File: src/rtl/lsu_mem.sv
// lsu_mem: single-outstanding load/store unit between exe_mem and a word-wide data bus.
// Optional feature macro: LSU_MISALIGN_TRAP_EN (trap misaligned accesses instead of aligning them down).
module lsu_mem (
  input  logic        clk_i,
  input  logic        rst_n_i,
  input  logic [3:0]  mem_op_i,
  input  logic        mem_we_i,
  input  logic [31:0] mem_addr_i,
  input  logic [31:0] mem_data_i,
  input  logic [4:0]  reg_waddr_i,
  input  logic        reg_we_i,
  input  logic [31:0] reg_wdata_i,
  output logic [4:0]  reg_waddr_o,
  output logic        reg_we_o,
  output logic [31:0] reg_wdata_o,
  output logic        stall_req_o,
  output logic        bus_req_o,
  output logic        bus_we_o,
  output logic [31:0] bus_addr_o,
  output logic [31:0] bus_wdata_o,
  output logic [3:0]  bus_be_o,
  input  logic        bus_ack_i,
  input  logic [31:0] bus_rdata_i,
  output logic        bus_err_o
`ifdef LSU_MISALIGN_TRAP_EN
  ,
  output logic        misalign_o
`endif
);

  localparam logic [3:0] OP_LB  = 4'd1;
  localparam logic [3:0] OP_LH  = 4'd2;
  localparam logic [3:0] OP_LW  = 4'd3;
  localparam logic [3:0] OP_LBU = 4'd4;
  localparam logic [3:0] OP_LHU = 4'd5;
  localparam logic [3:0] OP_SB  = 4'd6;
  localparam logic [3:0] OP_SH  = 4'd7;
  localparam logic [3:0] OP_SW  = 4'd8;

  typedef enum logic [1:0] {S_IDLE, S_WAIT, S_DONE} state_e;

  state_e      state_q, state_d;
  logic [7:0]  cnt_q, cnt_d;
  logic [3:0]  op_q, op_d;
  logic [1:0]  off_q, off_d;
  logic [31:0] addr_q, addr_d;
  logic [31:0] wdata_q, wdata_d;
  logic [31:0] result_q, result_d;
  logic [3:0]  be_q, be_d;
  logic [4:0]  waddr_q, waddr_d;
  logic        we_q, we_d;
  logic        rwe_q, rwe_d;
  logic        ok_q, ok_d;

  logic        is_byte, is_half, is_word, op_valid;
  logic [1:0]  off;
  logic [31:0] lane;
  logic [7:0]  cnt_inc;
`ifdef LSU_MISALIGN_TRAP_EN
  logic        misaligned;
`endif

  // Request decode; the lane offset drops address bits below the access size.
  always_comb begin
    is_byte  = (mem_op_i == OP_LB) || (mem_op_i == OP_LBU) || (mem_op_i == OP_SB);
    is_half  = (mem_op_i == OP_LH) || (mem_op_i == OP_LHU) || (mem_op_i == OP_SH);
    is_word  = (mem_op_i == OP_LW) || (mem_op_i == OP_SW);
    op_valid = is_byte || is_half || is_word;
    off      = is_byte ? mem_addr_i[1:0] : (is_half ? {mem_addr_i[1], 1'b0} : 2'b00);
`ifdef LSU_MISALIGN_TRAP_EN
    misaligned = (is_half && mem_addr_i[0]) || (is_word && (mem_addr_i[1:0] != 2'b00));
`endif
  end

  assign lane    = bus_rdata_i >> {off_q, 3'b000};
  assign cnt_inc = cnt_q + 8'd1;

  assign bus_addr_o  = addr_q;
  assign bus_we_o    = we_q;
  assign bus_be_o    = be_q;
  assign bus_wdata_o = wdata_q;

  always_comb begin
    state_d     = state_q;
    cnt_d       = cnt_q;
    op_d        = op_q;
    off_d       = off_q;
    addr_d      = addr_q;
    wdata_d     = wdata_q;
    result_d    = result_q;
    be_d        = be_q;
    waddr_d     = waddr_q;
    we_d        = we_q;
    rwe_d       = rwe_q;
    ok_d        = ok_q;
    stall_req_o = 1'b0;
    bus_req_o   = 1'b0;
    bus_err_o   = 1'b0;
    reg_waddr_o = 5'd0;
    reg_we_o    = 1'b0;
    reg_wdata_o = 32'd0;
`ifdef LSU_MISALIGN_TRAP_EN
    misalign_o  = 1'b0;
`endif

    case (state_q)
      S_IDLE: begin
        // IDLE outputs follow the inputs combinationally, so they are gated by reset.
        if (rst_n_i) begin
          if (!op_valid) begin
            reg_waddr_o = reg_waddr_i;
            reg_we_o    = reg_we_i;
            reg_wdata_o = reg_wdata_i;
`ifdef LSU_MISALIGN_TRAP_EN
          end else if (misaligned) begin
            misalign_o  = 1'b1;
`endif
          end else begin
            stall_req_o = 1'b1;
            op_d        = mem_op_i;
            off_d       = off;
            addr_d      = {mem_addr_i[31:2], 2'b00};
            we_d        = mem_we_i;
            waddr_d     = reg_waddr_i;
            rwe_d       = reg_we_i;
            ok_d        = 1'b0;
            result_d    = 32'd0;
            cnt_d       = 8'd0;
            be_d        = is_byte ? (4'b0001 << off) : (is_half ? (4'b0011 << off) : 4'b1111);
            wdata_d     = !mem_we_i ? 32'd0 :
                          is_byte   ? {4{mem_data_i[7:0]}} :
                          is_half   ? {2{mem_data_i[15:0]}} : mem_data_i;
            state_d     = S_WAIT;
          end
        end
      end

      S_WAIT: begin
        bus_req_o   = 1'b1;
        stall_req_o = 1'b1;
        cnt_d       = cnt_inc;
        if (bus_ack_i) begin
          ok_d    = 1'b1;
          cnt_d   = 8'd0;
          state_d = S_DONE;
          case (op_q)
            OP_LB:   result_d = {{24{lane[7]}}, lane[7:0]};
            OP_LH:   result_d = {{16{lane[15]}}, lane[15:0]};
            OP_LBU:  result_d = {24'd0, lane[7:0]};
            OP_LHU:  result_d = {16'd0, lane[15:0]};
            default: result_d = lane;
          endcase
        end else if (cnt_inc == 8'hFF) begin
          // Error flags in the 255th unacknowledged WAIT cycle; the request drops in DONE.
          bus_err_o = 1'b1;
          ok_d      = 1'b0;
          cnt_d     = 8'd0;
          state_d   = S_DONE;
        end
      end

      S_DONE: begin
        reg_waddr_o = we_q ? 5'd0 : waddr_q;
        reg_we_o    = ok_q && rwe_q && !we_q;
        reg_wdata_o = result_q;
        state_d     = S_IDLE;
      end

      default: state_d = S_IDLE;
    endcase
  end

  always_ff @(posedge clk_i or negedge rst_n_i) begin
    if (!rst_n_i) begin
      state_q  <= S_IDLE;
      cnt_q    <= 8'd0;
      op_q     <= 4'd0;
      off_q    <= 2'd0;
      addr_q   <= 32'd0;
      wdata_q  <= 32'd0;
      result_q <= 32'd0;
      be_q     <= 4'd0;
      waddr_q  <= 5'd0;
      we_q     <= 1'b0;
      rwe_q    <= 1'b0;
      ok_q     <= 1'b0;
    end else begin
      state_q  <= state_d;
      cnt_q    <= cnt_d;
      op_q     <= op_d;
      off_q    <= off_d;
      addr_q   <= addr_d;
      wdata_q  <= wdata_d;
      result_q <= result_d;
      be_q     <= be_d;
      waddr_q  <= waddr_d;
      we_q     <= we_d;
      rwe_q    <= rwe_d;
      ok_q     <= ok_d;
    end
  end

endmodule

File: config.mk
export PLATFORM = ihp-sg13g2
export DESIGN_NAME = lsu_mem
export DESIGN_NICKNAME = d
export VERILOG_FILES = /design/src/rtl/lsu_mem.sv
export SDC_FILE = /design/constraint.sdc
export NUM_CORES = 1
export LEC_CHECK = 0
export BUFFER_PORTS_ARGS = -buffer_cell sg13g2_buf_2
export CAP_MARGIN = 10
export CORE_MARGIN = 22
export CORE_UTILIZATION = 56
export DETAILED_ROUTE_END_ITERATION = 10
export HOLD_SLACK_MARGIN = 0.02
export PLACE_DENSITY_LB_ADDON = 0.2
export SETUP_SLACK_MARGIN = 0.15
export SLEW_MARGIN = 0
export SYNTH_ARGS = -nofsm -noshare
export SYNTH_HDL_FRONTEND = slang
export SYNTH_SLANG_ARGS = --single-unit
File: constraint.sdc
create_clock -name clk_i -period 1.6 [get_ports clk_i]
set_input_delay 0.08 -clock clk_i [delete_from_list [all_inputs] [get_ports clk_i]]
set_output_delay 0.08 -clock clk_i [all_outputs]
set_load 0.005 [all_outputs]
Word level (Yosys, flattened, before mapping):

Cells that the tools add are included.
W data, S select, Z words.

* bits of input ports: 142
* bits in registers: 122
* output and inout bits: 110

* reductions and logical operators: 17
* eq/ne operators: 19
* shift operators: 3
* add/subtract/negate cells: 1
* mux-type cells: 44

Operators with widths (number)
* $mux W32: 8
* $pmux W32 S2: 2
* $pmux W32 S4: 1
* $mux W8: 4
* $shr A32 B5 Y32: 1
* $eq A4 B3 Y1 const B: 6
* $pmux W8 S2: 1
* $mux W5: 3
* $eq A4 B2 Y1 const B: 3
* $mux W1: 12
* $mux W2: 6
* $pmux W5 S2: 1
* $reduce_and A3 Y1: 3
* $add A8 B1 Y8 const B: 1
* $eq A4 B1 Y1 const B: 2
* $eq A8 B8 Y1 const B: 1
* $mux W4: 2
* $reduce_and A4 Y1: 2
* $logic_or A1 B1 Y1: 7
* $ne A2 B2 Y1 const B: 3
* $pmux W1 S2: 3
* $eq A4 B4 Y1 const B: 1
* $pmux W2 S2: 1
* $shl A1 B2 Y4 const A: 1
* other kinds (8): 9

Depth between registers and ports, before layout:

Gate-level depths: netlist of the first run.

* depth in word-level cells: 8
* mapped depth: 9
* gate-level depth less buffers: 5

Worst setup path before layout of the first run:

OpenSTA, ideal clock, no wires.

* kind: input port to flip-flop
* start point: input mem_op_i[2]
* end point: register addr_q[10], in the netlist bus_addr_o[10]
* buffers on the path: 4
* stages: 8
* library setup time: 0.122 ns
* arrival time: 0.936 ns
* required time: 1.478 ns
* setup slack: 0.542 ns
* path through: buf_8 -> nor3_2 -> xnor2_1 -> and2_1 -> buf_8 -> buf_16 -> buf_8 -> mux2_1

* longest elaborated chain between the ends: 6
* elaborated cells on any way between the ends: 16

Ends and longest elaborated chain
* start: declaration: RTL line 6 `input logic [3:0] mem_op_i,`
* $eq A4 B1 Y1, or another cell as far along: RTL line 65 `is_byte = (mem_op_i == OP_LB) || (mem_op_i == OP_LBU) || (mem_op_i == OP_SB);`
* $logic_or A1 B1 Y1 (on tied branches) (2 in a row): RTL line 65, 66
* $logic_or A1 B1 Y1: RTL line 68 `op_valid = is_byte || is_half || is_word;`
* $logic_or A1 B1 Y1 (*): RTL line 68
* $reduce_and A3 Y1 (no source line) (*)
* end signal: assignment: RTL line 192 `addr_q <= addr_d;`
* end: declaration: RTL line 46 `logic [31:0] addr_q, addr_d;`

Mark *: on every way between the ends. The rest lies on a longest branch, timed or not.
A chain may end at the register's enable or synchronous reset.

Worst setup path in the final report of the first run:

* start point: register state_q[1]
* end point: output reg_waddr_o[3]

* longest elaborated chain between the ends: 2
* elaborated cells on any way between the ends: 3

Ends and longest elaborated chain
* start: declaration: RTL line 42 `state_e state_q, state_d;`
* start signal: assignment: RTL line 188 `state_q <= state_d;`
* $eq A2 B2 Y1 or $logic_not A2 Y1 (tied branches): RTL line 106 `case (state_q)`
* $pmux W5 S2 (*): RTL line 106
* end: declaration: RTL line 13 `output logic [4:0] reg_waddr_o,`

Marked as above.

==> run_summary.xml, run 1 <==
<?xml version="1.0" encoding="UTF-8"?>
<metrics>
  <group name="routing">
    <metric name="route.final.wire_length" unit="mm">36.28</metric>
    <metric name="detailroute.via_count" unit="">7167</metric>
    <metric name="metal3RoutedLength" unit="mm">14.43</metric>
    <metric name="first_pass_iters" unit="">4</metric>
    <metric name="initialDrtViolationCount" unit="">553</metric>
    <metric name="metal4WireLength" unit="mm">2.675</metric>
    <metric name="detail_route.wl_per_cell" unit="um">31.39</metric>
    <metric name="drc" unit="">0</metric>
    <metric name="routed_via_density" unit="">6.200</metric>
    <metric name="drtAntennaViolNets" unit="">0</metric>
    <metric name="route.layer.metal2.wl" unit="mm">19.18</metric>
  </group>
  <group name="timing">
    <metric name="worst_clock_skew" unit="ns">0.006998</metric>
    <metric name="timing_worst_slew_pin_value" unit="ns">0.3860</metric>
    <metric name="maxSlewViolCount" unit="">0</metric>
    <metric name="fmax" unit="GHz">0.7119</metric>
    <metric name="fin_crit" unit="ns">1.405</metric>
    <metric name="hold_viol_final" unit="">0</metric>
    <metric name="postLayoutSetupSlackWorst" unit="ns">0.1952</metric>
    <metric name="rel_slew_slack" unit="">0.8461</metric>
    <metric name="final-setup-viol-count" unit="">0</metric>
    <metric name="drv_fanout" unit="">1</metric>
    <metric name="rsz0062_at_grt" unit="">no</metric>
    <metric name="setup_tns" unit="ns">0</metric>
    <metric name="post-route-period-util" unit="">0.8780</metric>
  </group>
  <group name="setup_path">
    <metric name="reg2reg_depth" unit="">6</metric>
    <metric name="cp.required" unit="ns">1.52</metric>
    <metric name="setup.reg_to_reg.worst_slack" unit="ns">0.23</metric>
    <metric name="worst_ep_arrival_time" unit="ns">1.32</metric>
    <metric name="start_to_end_type_of_the_worst_setup_path" unit="">reg -&gt; out</metric>
    <metric name="critPathMaxFanout" unit="">6</metric>
    <metric name="worst_r2r_endpoint" unit="">waddr_q[3]</metric>
    <metric name="regToRegStartpoint" unit="">state_q[0]</metric>
    <metric name="crit_path_end_kind" unit="">primary output</metric>
    <metric name="timing.critical_path.from_type" unit="">register</metric>
  </group>
  <group name="clock_network">
    <metric name="cts.clk_slew.worst_paths" unit="ns">0.03</metric>
    <metric name="cts_max_level" unit="">5</metric>
    <metric name="cts_buffer_depth" unit="">3</metric>
    <metric name="numClockSinks" unit="">122</metric>
    <metric name="cts_tree" unit="">done</metric>
    <metric name="cts_inserted_buffers" unit="">49</metric>
    <metric name="clk_root_buf" unit="">sg13g2_buf_8</metric>
    <metric name="clk_latency" unit="ns">0.37</metric>
  </group>
  <group name="finish">
    <metric name="fillCellCount" unit="">764</metric>
    <metric name="multiInputGateArea" unit="um^2">5126</metric>
    <metric name="fin_util" unit="">0.8228</metric>
    <metric name="seq_cell_area" unit="um^2">5980</metric>
    <metric name="final_net_count" unit="">1294</metric>
    <metric name="final_layout_size_suffix_gt1_frac" unit="">0.2881</metric>
    <metric name="antenna_cells" unit="">0</metric>
    <metric name="post_layout_nonfiller_instances" unit="">1156</metric>
    <metric name="synthToLayoutAreaGrowth" unit="%">43.38</metric>
  </group>
  <group name="job">
    <metric name="max_cap_viol_count" unit="">0</metric>
  </group>
  <group name="synth">
    <metric name="synth_area_per_inst" unit="um^2">16.40</metric>
    <metric name="synth.yosys.seq_area_share" unit="">0.4954</metric>
    <metric name="postSynthCellCount" unit="">736</metric>
    <metric name="yosys_register_bits" unit="">122</metric>
    <metric name="synthDominantAreaCellType" unit="">sg13g2_dfrbpq_1</metric>
    <metric name="synth_top_flop_cell" unit="">sg13g2_dfrbpq_1</metric>
    <metric name="mappedNetlistArea" unit="um^2">12070</metric>
    <metric name="ys_warn_count" unit="">1</metric>
    <metric name="yosys-top-cells-area" unit="">sg13g2_dfrbpq_1, sg13g2_mux2_1, sg13g2_o21ai_1</metric>
    <metric name="ys_types" unit="">29</metric>
    <metric name="synthDominantCellAreaShare" unit="">0.4954</metric>
  </group>
  <group name="die">
    <metric name="fp.dieH" unit="um">190.8</metric>
    <metric name="die_width" unit="um">190.8</metric>
    <metric name="floorplan.initialDensity" unit="">0.5739</metric>
    <metric name="core_region_area" unit="um^2">21030</metric>
    <metric name="tap-cell-count" unit="">0</metric>
    <metric name="die_area" unit="um^2">36400</metric>
    <metric name="placementRows" unit="">38</metric>
    <metric name="io_pins" unit="">252</metric>
  </group>
  <group name="worst_hold_path">
    <metric name="hold_start" unit="">mem_data_i[13]</metric>
    <metric name="hold_class" unit="">in -&gt; reg</metric>
    <metric name="timing.hold.worst_path_depth" unit="">3</metric>
    <metric name="worst_hold_path_ep" unit="">bus_wdata_o[13]</metric>
  </group>
  <group name="pwr">
    <metric name="power_density" unit="nW/um^2">778.0</metric>
    <metric name="vdd_drop_max" unit="mV">9.640</metric>
    <metric name="leakage" unit="nW">405.5</metric>
  </group>
  <group name="global_route">
    <metric name="first_global_vias" unit="">6905</metric>
    <metric name="antenna_found_initial" unit="">0</metric>
    <metric name="grt_first_pass_wirelength" unit="mm">52.75</metric>
    <metric name="grt_start_max_net_pins" unit="">17</metric>
    <metric name="total_global_routing_track_utilization" unit="">0.1297</metric>
    <metric name="gr-total-overflow" unit="">0</metric>
  </group>
  <group name="placement">
    <metric name="dpl.hpwl" unit="mm">24.63</metric>
    <metric name="dpl.cell_count" unit="">1017</metric>
    <metric name="dp_slack" unit="ns">0.1751</metric>
    <metric name="port_buffers" unit="">249</metric>
    <metric name="place.gp.congestion" unit="">0.5865</metric>
  </group>
  <group name="status">
    <metric name="status" unit="">finished, violations left</metric>
    <metric name="failed_checks" unit="">max-fanout violations</metric>
  </group>
</metrics>
==> area by class of cell <==
type	count	area share
clock inverter	6	0.001888
sequential	122	0.3456
tie	2	0.0008389
timing repair buffer	422	0.2502
clock buffer	49	0.08693
multi-input combinational	497	0.2962
inverter	58	0.01825
==> worst max-delay path by stage <==
stage | from | depth (start not counted) | endpoint | slack (ns)
4_1_cts | cnt_q[2] | 4 | bus_err_o | 0.18
6_report | state_q[1] | 6 | reg_waddr_o[3] | 0.20
5_1_grt | state_q[1] | 6 | reg_waddr_o[3] | 0.16
3_5_place_dp | mem_op_i[1] | 7 | bus_addr_o[14] | 0.18
3_3_place_gp | state_q[0] | 7 | result_q[31] | 0.24
2_1_floorplan | mem_op_i[2] | 8 | bus_addr_o[10] | 0.54
==> critical path, cell delays in order, from the launching register on <==
cell and delay (ns):
sg13g2_dfrbpq_2 0.21, sg13g2_nor2b_2 0.17, sg13g2_buf_1 0.11, sg13g2_nor2b_2 0.18, sg13g2_a22oi_1 0.15, sg13g2_inv_1 0.05, sg13g2_buf_2 0.08
==> per-layer routing <==
layer,track usage,share of wire,up-vias
Metal4,0.01540,0.074,0
Metal3,0.1786,0.40,397
Metal1,-,-,3457
Metal2,0.3468,0.53,3313
Metal5,0,0,-
==> timing repair <==
action	CTS	global route
endpoints found under the hold margin	88	0
pin swaps	1	2
endpoints found under the setup margin	39	34
resized for setup	9	20
hold buffers	78	0
setup buffers	3	3
==> registers in the layout (all words and copies together) (netlist names) <==
name,flops
off_q,2
cnt_q,8
result_q,32
waddr_q,5
op_q,4
bus_be_o,4
bus_we_o,1
rwe_q,1
state_q,2
bus_addr_o,30
ok_q,1
bus_wdata_o,32
==> cells in the final DEF, fill, tap and decap left out, drive strengths merged, types with 4 or more instances in the layout <==
cell / instances
nor2: 23
xor2: 4
nand2: 99
or2: 8
nor2b: 28
dfrbpq: 122
a22oi: 64
nand3: 22
a21oi: 38
buf: 393
and2: 21
inv: 64
o21ai: 90
nor3: 11
a21o: 19
dlygate4sd3: 78
mux2: 59
nand2b: 6
==> cells in the mapped netlist (14+ instances only) <==
master	number
sg13g2_a21o_1	19
sg13g2_a21oi_1	36
sg13g2_a22oi_1	64
sg13g2_and2_1	21
sg13g2_buf_1	28
sg13g2_buf_2	14
sg13g2_dfrbpq_1	122
sg13g2_inv_1	58
sg13g2_mux2_1	59
sg13g2_nand2_1	97
sg13g2_nand3_1	22
sg13g2_nor2_1	23
sg13g2_nor2b_1	28
sg13g2_o21ai_1	90
==> kinds of logic after synthesis <==
| family | Yosys count | synth area share |
|---|---|---|
| AOI/OAI and AO/OA | 211 | 0.1747 |
| xor gates and xnor gates | 5 | 0.006015 |
| other | 1 | 0.0006015 |
| DFF | 122 | 0.4954 |
| buffers and inverters | 116 | 0.08211 |
| and+or+nand+nor | 222 | 0.1525 |
| muxes | 59 | 0.08873 |
==> metrics by stage <==
step	hold WS [ns]	power [mW]	instance area, um^2
3_5_place_dp	0.2703	8.946	14320
6_report	0.04019	13.46	17300
5_1_grt	0.02178	13.97	17300
2_1_floorplan	0.1770	7.660	12070
3_3_place_gp	0.2669	8.872	14320
4_1_cts	0.02032	13.26	17180
==> report_power, final <==
part | internal [mW] | total (mW) | switching, mW
registers | 5.80 | 6.32 | 0.516
logic | 1.51 | 2.94 | 1.42
clock network | 2.97 | 4.20 | 1.23
total | 10.3 | 13.5 | 3.18
(Power assumes the default switching activity.)
==> run 2: changes to the inputs <==
- HOLD_SLACK_MARGIN: 0.02 -> 0.05
==> run 2 against run 1 <==
Effect of this change: the flow still finishes with violations (max-fanout violations); final cell count is 1.3% higher; register-to-register slack barely moved; setup slack improved by 0.010 ns; utilization increased by 1.0 points; clock skew grew 0.0014 ns; critical path depth did not move; hold slack gained 0.024 ns; critical endpoint unchanged; highest routed layer is now Metal5.
==> run_summary.xml, run 2 (same netlist as run 1, synthesis figures left out) <==
<?xml version="1.0" encoding="UTF-8"?>
<metrics>
  <group name="status">
    <metric name="status" unit="">finished, violations left</metric>
    <metric name="failed_checks" unit="">max-fanout violations</metric>
  </group>
  <group name="pwr">
    <metric name="power_density" unit="nW/um^2">771.2</metric>
    <metric name="leakage" unit="nW">399.4</metric>
    <metric name="vdd_drop_max" unit="mV">11.16</metric>
  </group>
  <group name="routing">
    <metric name="routed_via_density" unit="">6.206</metric>
    <metric name="metal4WireLength" unit="mm">3.189</metric>
    <metric name="route.final.wire_length" unit="mm">36.88</metric>
    <metric name="detailroute.via_count" unit="">7267</metric>
    <metric name="metal3RoutedLength" unit="mm">14.56</metric>
    <metric name="drc" unit="">0</metric>
    <metric name="drtAntennaViolNets" unit="">0</metric>
    <metric name="first_pass_iters" unit="">5</metric>
    <metric name="detail_route.wl_per_cell" unit="um">31.49</metric>
    <metric name="initialDrtViolationCount" unit="">586</metric>
    <metric name="route.layer.metal2.wl" unit="mm">19.11</metric>
  </group>
  <group name="setup_path">
    <metric name="worst_ep_arrival_time" unit="ns">1.31</metric>
    <metric name="timing.critical_path.from_type" unit="">register</metric>
    <metric name="critPathMaxFanout" unit="">6</metric>
    <metric name="start_to_end_type_of_the_worst_setup_path" unit="">reg -&gt; out</metric>
    <metric name="crit_path_end_kind" unit="">primary output</metric>
    <metric name="cp.required" unit="ns">1.52</metric>
  </group>
  <group name="placement">
    <metric name="dp_slack" unit="ns">0.1751</metric>
    <metric name="place.gp.congestion" unit="">0.5865</metric>
    <metric name="dpl.cell_count" unit="">1017</metric>
    <metric name="dpl.hpwl" unit="mm">24.63</metric>
    <metric name="port_buffers" unit="">249</metric>
  </group>
  <group name="job">
    <metric name="max_cap_viol_count" unit="">0</metric>
  </group>
  <group name="clock_network">
    <metric name="cts_max_level" unit="">5</metric>
    <metric name="clk_root_buf" unit="">sg13g2_buf_8</metric>
    <metric name="cts_tree" unit="">done</metric>
    <metric name="cts_inserted_buffers" unit="">49</metric>
    <metric name="cts.clk_slew.worst_paths" unit="ns">0.03</metric>
    <metric name="clk_latency" unit="ns">0.37</metric>
    <metric name="numClockSinks" unit="">122</metric>
    <metric name="cts_buffer_depth" unit="">3</metric>
  </group>
  <group name="die">
    <metric name="die_width" unit="um">190.8</metric>
    <metric name="io_pins" unit="">252</metric>
    <metric name="placementRows" unit="">38</metric>
    <metric name="core_region_area" unit="um^2">21030</metric>
    <metric name="die_area" unit="um^2">36400</metric>
    <metric name="tap-cell-count" unit="">0</metric>
    <metric name="floorplan.initialDensity" unit="">0.5739</metric>
    <metric name="fp.dieH" unit="um">190.8</metric>
  </group>
  <group name="timing">
    <metric name="rsz0062_at_grt" unit="">yes</metric>
    <metric name="fin_crit" unit="ns">1.395</metric>
    <metric name="hold_viol_final" unit="">0</metric>
    <metric name="worst_clock_skew" unit="ns">0.008386</metric>
    <metric name="rel_slew_slack" unit="">0.8467</metric>
    <metric name="post-route-period-util" unit="">0.8717</metric>
    <metric name="final-setup-viol-count" unit="">0</metric>
    <metric name="setup_tns" unit="ns">0</metric>
    <metric name="drv_fanout" unit="">1</metric>
    <metric name="timing_worst_slew_pin_value" unit="ns">0.3845</metric>
    <metric name="fmax" unit="GHz">0.7170</metric>
    <metric name="postLayoutSetupSlackWorst" unit="ns">0.2053</metric>
    <metric name="maxSlewViolCount" unit="">0</metric>
  </group>
  <group name="global_route">
    <metric name="total_global_routing_track_utilization" unit="">0.1316</metric>
    <metric name="grt_start_max_net_pins" unit="">17</metric>
    <metric name="grt_first_pass_wirelength" unit="mm">53.49</metric>
    <metric name="antenna_found_initial" unit="">0</metric>
    <metric name="gr-total-overflow" unit="">0</metric>
    <metric name="first_global_vias" unit="">7051</metric>
  </group>
  <group name="finish">
    <metric name="layout_commonest_cell" unit="">sg13g2_buf_2</metric>
    <metric name="final_cell_mix" unit="">sg13g2_buf_2, sg13g2_dfrbpq_1, sg13g2_nand2_1, sg13g2_dlygate4sd3_1, sg13g2_o21ai_1</metric>
    <metric name="post_layout_nonfiller_instances" unit="">1171</metric>
    <metric name="synthToLayoutAreaGrowth" unit="%">45.18</metric>
    <metric name="final_net_count" unit="">1309</metric>
    <metric name="antenna_cells" unit="">0</metric>
    <metric name="final_layout_size_suffix_gt1_frac" unit="">0.2844</metric>
    <metric name="fillCellCount" unit="">742</metric>
    <metric name="fin_util" unit="">0.8331</metric>
  </group>
  <group name="worst_hold_path">
    <metric name="hold_class" unit="">in -&gt; reg</metric>
  </group>
</metrics>
-- run 2: critical path: stages, from the launching register on --
cell	delay, ns
sg13g2_dfrbpq_2	0.21
sg13g2_nor2b_2	0.16
sg13g2_buf_1	0.11
sg13g2_nor2b_2	0.18
sg13g2_a22oi_1	0.15
sg13g2_inv_1	0.05
sg13g2_buf_2	0.08
-- run 2: layout make-up --
type / count / area [um^2] / share of cell area
inverter: 58 / 315.7 / 0.01802
sequential: 122 / 5980 / 0.3413
clock inverter: 6 / 32.66 / 0.001864
clock buffer: 49 / 1504 / 0.08585
timing repair buffer: 437 / 4547 / 0.2595
multi-input combinational: 497 / 5126 / 0.2926
tie: 2 / 14.52 / 0.0008285
-- run 2: per-layer routing --
| metal | GRT usage | share of wire | vias up |
|---|---|---|---|
| Metal3 | 0.1809 | 0.39 | 415 |
| Metal1 | - | - | 3484 |
| Metal2 | 0.3506 | 0.52 | 3365 |
| Metal4 | 0.01712 | 0.086 | 3 |
| Metal5 | 0 | 0.00054 | - |
-- run 2: through the flow --
step	area (um^2)	hold WS, ns	total power [mW]
2_1_floorplan	12070	0.1770	7.660
3_3_place_gp	14320	0.2669	8.872
3_5_place_dp	14320	0.2703	8.946
4_1_cts	17390	0.05033	13.28
5_1_grt	17520	0.05762	14.01
6_report	17520	0.06431	13.51
-- run 2: report_power, final --
group          total (mW)  switching [mW]  internal [mW]
logic                2.97            1.44           1.53
registers            6.33           0.525           5.80
clock network        4.22            1.25           2.97
-- run 2: what timing repair did --
item | 4_1_cts | 5_1_grt
setup endpoints to repair | 39 | 37
hold endpoints to repair | 99 | 0
resized for setup | 9 | 19
hold buffers | 91 | 0
pin swaps | 1 | 4
setup buffers | 3 | 5
-- run 2: path summary, 6_finish.rpt --
| path | startpoint | to | slack, ns | cells past startpoint |
|---|---|---|---|---|
| worst max register to register | state_q[0] | bus_addr_o[10] | 0.23 | 6 |
| worst max-delay path | state_q[1] | reg_waddr_o[3] | 0.21 | 6 |
| max in group asynchronous | rst_n_i | result_q[17] | 0.62 | 5 |
| worst min register to register | result_q[4] | result_q[4] | 0.28 | 2 |
| worst min-delay path | bus_rdata_i[10] | result_q[2] | 0.06 | 5 |
| min in group asynchronous | rst_n_i | bus_addr_o[5] | 0.16 | 2 |
==> run 3: changes to the inputs <==
- CORE_MARGIN: 22 -> unset
==> run 3 against run 2 <==
Effect of this change: fmax is 4.7% lower; the flow still finishes with violations (max-fanout violations); setup slack worse by 0.069 ns; final area is 0.39% lower; utilization is 0.33 points lower.
==> run_summary.xml, run 3 (same netlist as run 1, synthesis figures left out) <==
<?xml version="1.0" encoding="UTF-8"?>
<metrics>
  <group name="placement">
    <metric name="port_buffers" unit="">249</metric>
    <metric name="dpl.hpwl" unit="mm">23.22</metric>
    <metric name="placedInstanceArea" unit="um^2">14330</metric>
    <metric name="place.gp.congestion" unit="">0.5918</metric>
  </group>
  <group name="routing">
    <metric name="first_pass_iters" unit="">5</metric>
    <metric name="drc" unit="">0</metric>
    <metric name="initialDrtViolationCount" unit="">528</metric>
    <metric name="routed_via_density" unit="">6.171</metric>
    <metric name="route.final.wire_length" unit="mm">34.34</metric>
    <metric name="detailroute.via_count" unit="">7195</metric>
    <metric name="detail_route.wl_per_cell" unit="um">29.45</metric>
    <metric name="drtAntennaViolNets" unit="">0</metric>
  </group>
  <group name="setup_path">
    <metric name="timing.critical_path.from" unit="">state_q[0]</metric>
    <metric name="worst_ep_arrival_time" unit="ns">1.38</metric>
    <metric name="timing.critical_path.from_type" unit="">register</metric>
    <metric name="regToRegStartpoint" unit="">off_q[0]</metric>
    <metric name="cp.required" unit="ns">1.52</metric>
    <metric name="setup.reg_to_reg.worst_slack" unit="ns">0.30</metric>
    <metric name="start_to_end_type_of_the_worst_setup_path" unit="">reg -&gt; out</metric>
    <metric name="cp_cell_instances" unit="">nor3_2 -&gt; nor2b_2 -&gt; buf_8 -&gt; buf_2 -&gt; nand2_1 -&gt; nand2_1 -&gt; buf_2</metric>
    <metric name="critPathMaxStageDelay" unit="ns">0.20</metric>
    <metric name="critPathMaxFanout" unit="">7</metric>
    <metric name="crit_path_end_kind" unit="">primary output</metric>
    <metric name="critical_path.slowest_cell" unit="">sg13g2_dfrbpq_1</metric>
  </group>
  <group name="worst_hold_path">
    <metric name="hold_class" unit="">in -&gt; reg</metric>
    <metric name="hold_start" unit="">bus_rdata_i[13]</metric>
  </group>
  <group name="global_route">
    <metric name="grt_start_max_net_pins" unit="">17</metric>
    <metric name="grt_first_pass_wirelength" unit="mm">50.94</metric>
    <metric name="antenna_found_initial" unit="">0</metric>
    <metric name="total_global_routing_track_utilization" unit="">0.1344</metric>
    <metric name="gr-total-overflow" unit="">0</metric>
    <metric name="first_global_vias" unit="">6995</metric>
  </group>
  <group name="clock_network">
    <metric name="numClockSinks" unit="">122</metric>
    <metric name="cts_max_level" unit="">5</metric>
    <metric name="cts_tree" unit="">done</metric>
    <metric name="cts_buffer_depth" unit="">3</metric>
    <metric name="cts.clk_slew.worst_paths" unit="ns">0.02</metric>
    <metric name="clk_root_buf" unit="">sg13g2_buf_8</metric>
    <metric name="clk_latency" unit="ns">0.36</metric>
    <metric name="cts_inserted_buffers" unit="">49</metric>
  </group>
  <group name="die">
    <metric name="die_width" unit="um">181.8</metric>
    <metric name="io_pins" unit="">252</metric>
    <metric name="placementRows" unit="">38</metric>
    <metric name="core_region_area" unit="um^2">21030</metric>
    <metric name="floorplan.initialDensity" unit="">0.5739</metric>
    <metric name="fp.dieH" unit="um">181.8</metric>
    <metric name="die_area" unit="um^2">33050</metric>
    <metric name="tap-cell-count" unit="">0</metric>
  </group>
  <group name="pwr">
    <metric name="leakage" unit="nW">404.9</metric>
    <metric name="vdd_drop_max" unit="mV">19.23</metric>
    <metric name="power_density" unit="nW/um^2">767.3</metric>
    <metric name="fin_total_pwr" unit="mW">13.39</metric>
  </group>
  <group name="timing">
    <metric name="final-setup-viol-count" unit="">0</metric>
    <metric name="fin_crit" unit="ns">1.463</metric>
    <metric name="drv_fanout" unit="">1</metric>
    <metric name="hold_viol_final" unit="">0</metric>
    <metric name="fmax" unit="GHz">0.6834</metric>
    <metric name="rsz0062_at_grt" unit="">yes</metric>
    <metric name="rel_slew_slack" unit="">0.8568</metric>
    <metric name="hold_slack" unit="ns">0.08086</metric>
    <metric name="setup_tns" unit="ns">0</metric>
    <metric name="maxSlewViolCount" unit="">0</metric>
    <metric name="timing_worst_slew_pin_value" unit="ns">0.3589</metric>
    <metric name="worst_clock_skew" unit="ns">0.007885</metric>
    <metric name="post-route-period-util" unit="">0.9146</metric>
  </group>
  <group name="finish">
    <metric name="fin_util" unit="">0.8299</metric>
    <metric name="stdcell_area" unit="um^2">17450</metric>
    <metric name="antenna_cells" unit="">0</metric>
    <metric name="final_net_count" unit="">1304</metric>
    <metric name="synthToLayoutAreaGrowth" unit="%">44.61</metric>
    <metric name="final_layout_size_suffix_gt1_frac" unit="">0.2762</metric>
    <metric name="layout_commonest_cell" unit="">sg13g2_buf_2</metric>
    <metric name="final_cell_mix" unit="">sg13g2_buf_2, sg13g2_dfrbpq_1, sg13g2_nand2_1, sg13g2_dlygate4sd3_1, sg13g2_o21ai_1</metric>
  </group>
  <group name="job">
    <metric name="max_cap_viol_count" unit="">0</metric>
  </group>
  <group name="status">
    <metric name="failed_checks" unit="">max-fanout violations</metric>
    <metric name="status" unit="">finished, violations left</metric>
  </group>
</metrics>
-- run 3: cell types whose count changed in the layout (fill, tap and decap cells not counted) --
cell | before | now
sg13g2_buf_2 | 263 | 257
sg13g2_buf_8 | 37 | 35
sg13g2_dfrbpq_1 | 120 | 122
sg13g2_dfrbpq_2 | 2 | 0
sg13g2_dlygate4sd3_1 | 91 | 93
sg13g2_buf_1 | 78 | 79
sg13g2_nor2b_1 | 24 | 25
sg13g2_nor2b_2 | 4 | 3
-- run 3: worst paths after layout --
check	cells past startpoint	to
max in group asynchronous	5	result_q[18]
worst min register to register	2	bus_wdata_o[30]
worst max register to register	7	result_q[3]
min in group asynchronous	2	bus_be_o[1]
worst max-delay path	7	reg_we_o
worst min-delay path	5	result_q[5]
-- run 3: layout make-up --
| type | count | area (um^2) |
|---|---|---|
| sequential | 122 | 5977 |
| multi-input combinational | 497 | 5122 |
| timing repair buffer | 432 | 4485 |
| fill | 727 | 3578 |
| clock buffer | 49 | 1504 |
| inverter | 58 | 315.7 |
| clock inverter | 6 | 32.66 |
| tie | 2 | 14.52 |
-- run 3: what timing repair did --
item                       CTS  global route
hold buffers                93             0
hold endpoints to repair   101             0
setup endpoints to repair   37            46
pin swaps                    0             1
gates resized for setup      5            10
setup buffers                0             1
-- run 3: through the flow --
step                instances  setup slack (ns)
CTS                      1165            0.1588
floorplan                 737            0.5419
global route             1166           0.05164
global placement         1017            0.2689
finish                   1166            0.1367
detailed placement       1017            0.2099
-- run 3: report_power, final --
| group | switching, mW | internal, mW |
|---|---|---|
| Clock | 1.21 | 2.97 |
| Sequential | 0.530 | 5.80 |
| Combinational | 1.38 | 1.50 |
| Total | 3.12 | 10.3 |
-- run 3: critical path: cells and delay by family, from the launching register on --
family	cells	cell delay, ns
AND/OR/NAND/NOR	4	0.51
buffers and inverters	3	0.32
flip-flops	1	0.20
-- run 3: routing by layer --
metal / routed length (um) / GRT usage
Metal2: 17880 / 0.3599
Metal3: 14000 / 0.1880
Metal4: 2447 / 0.01114
Metal5: 10 / 0
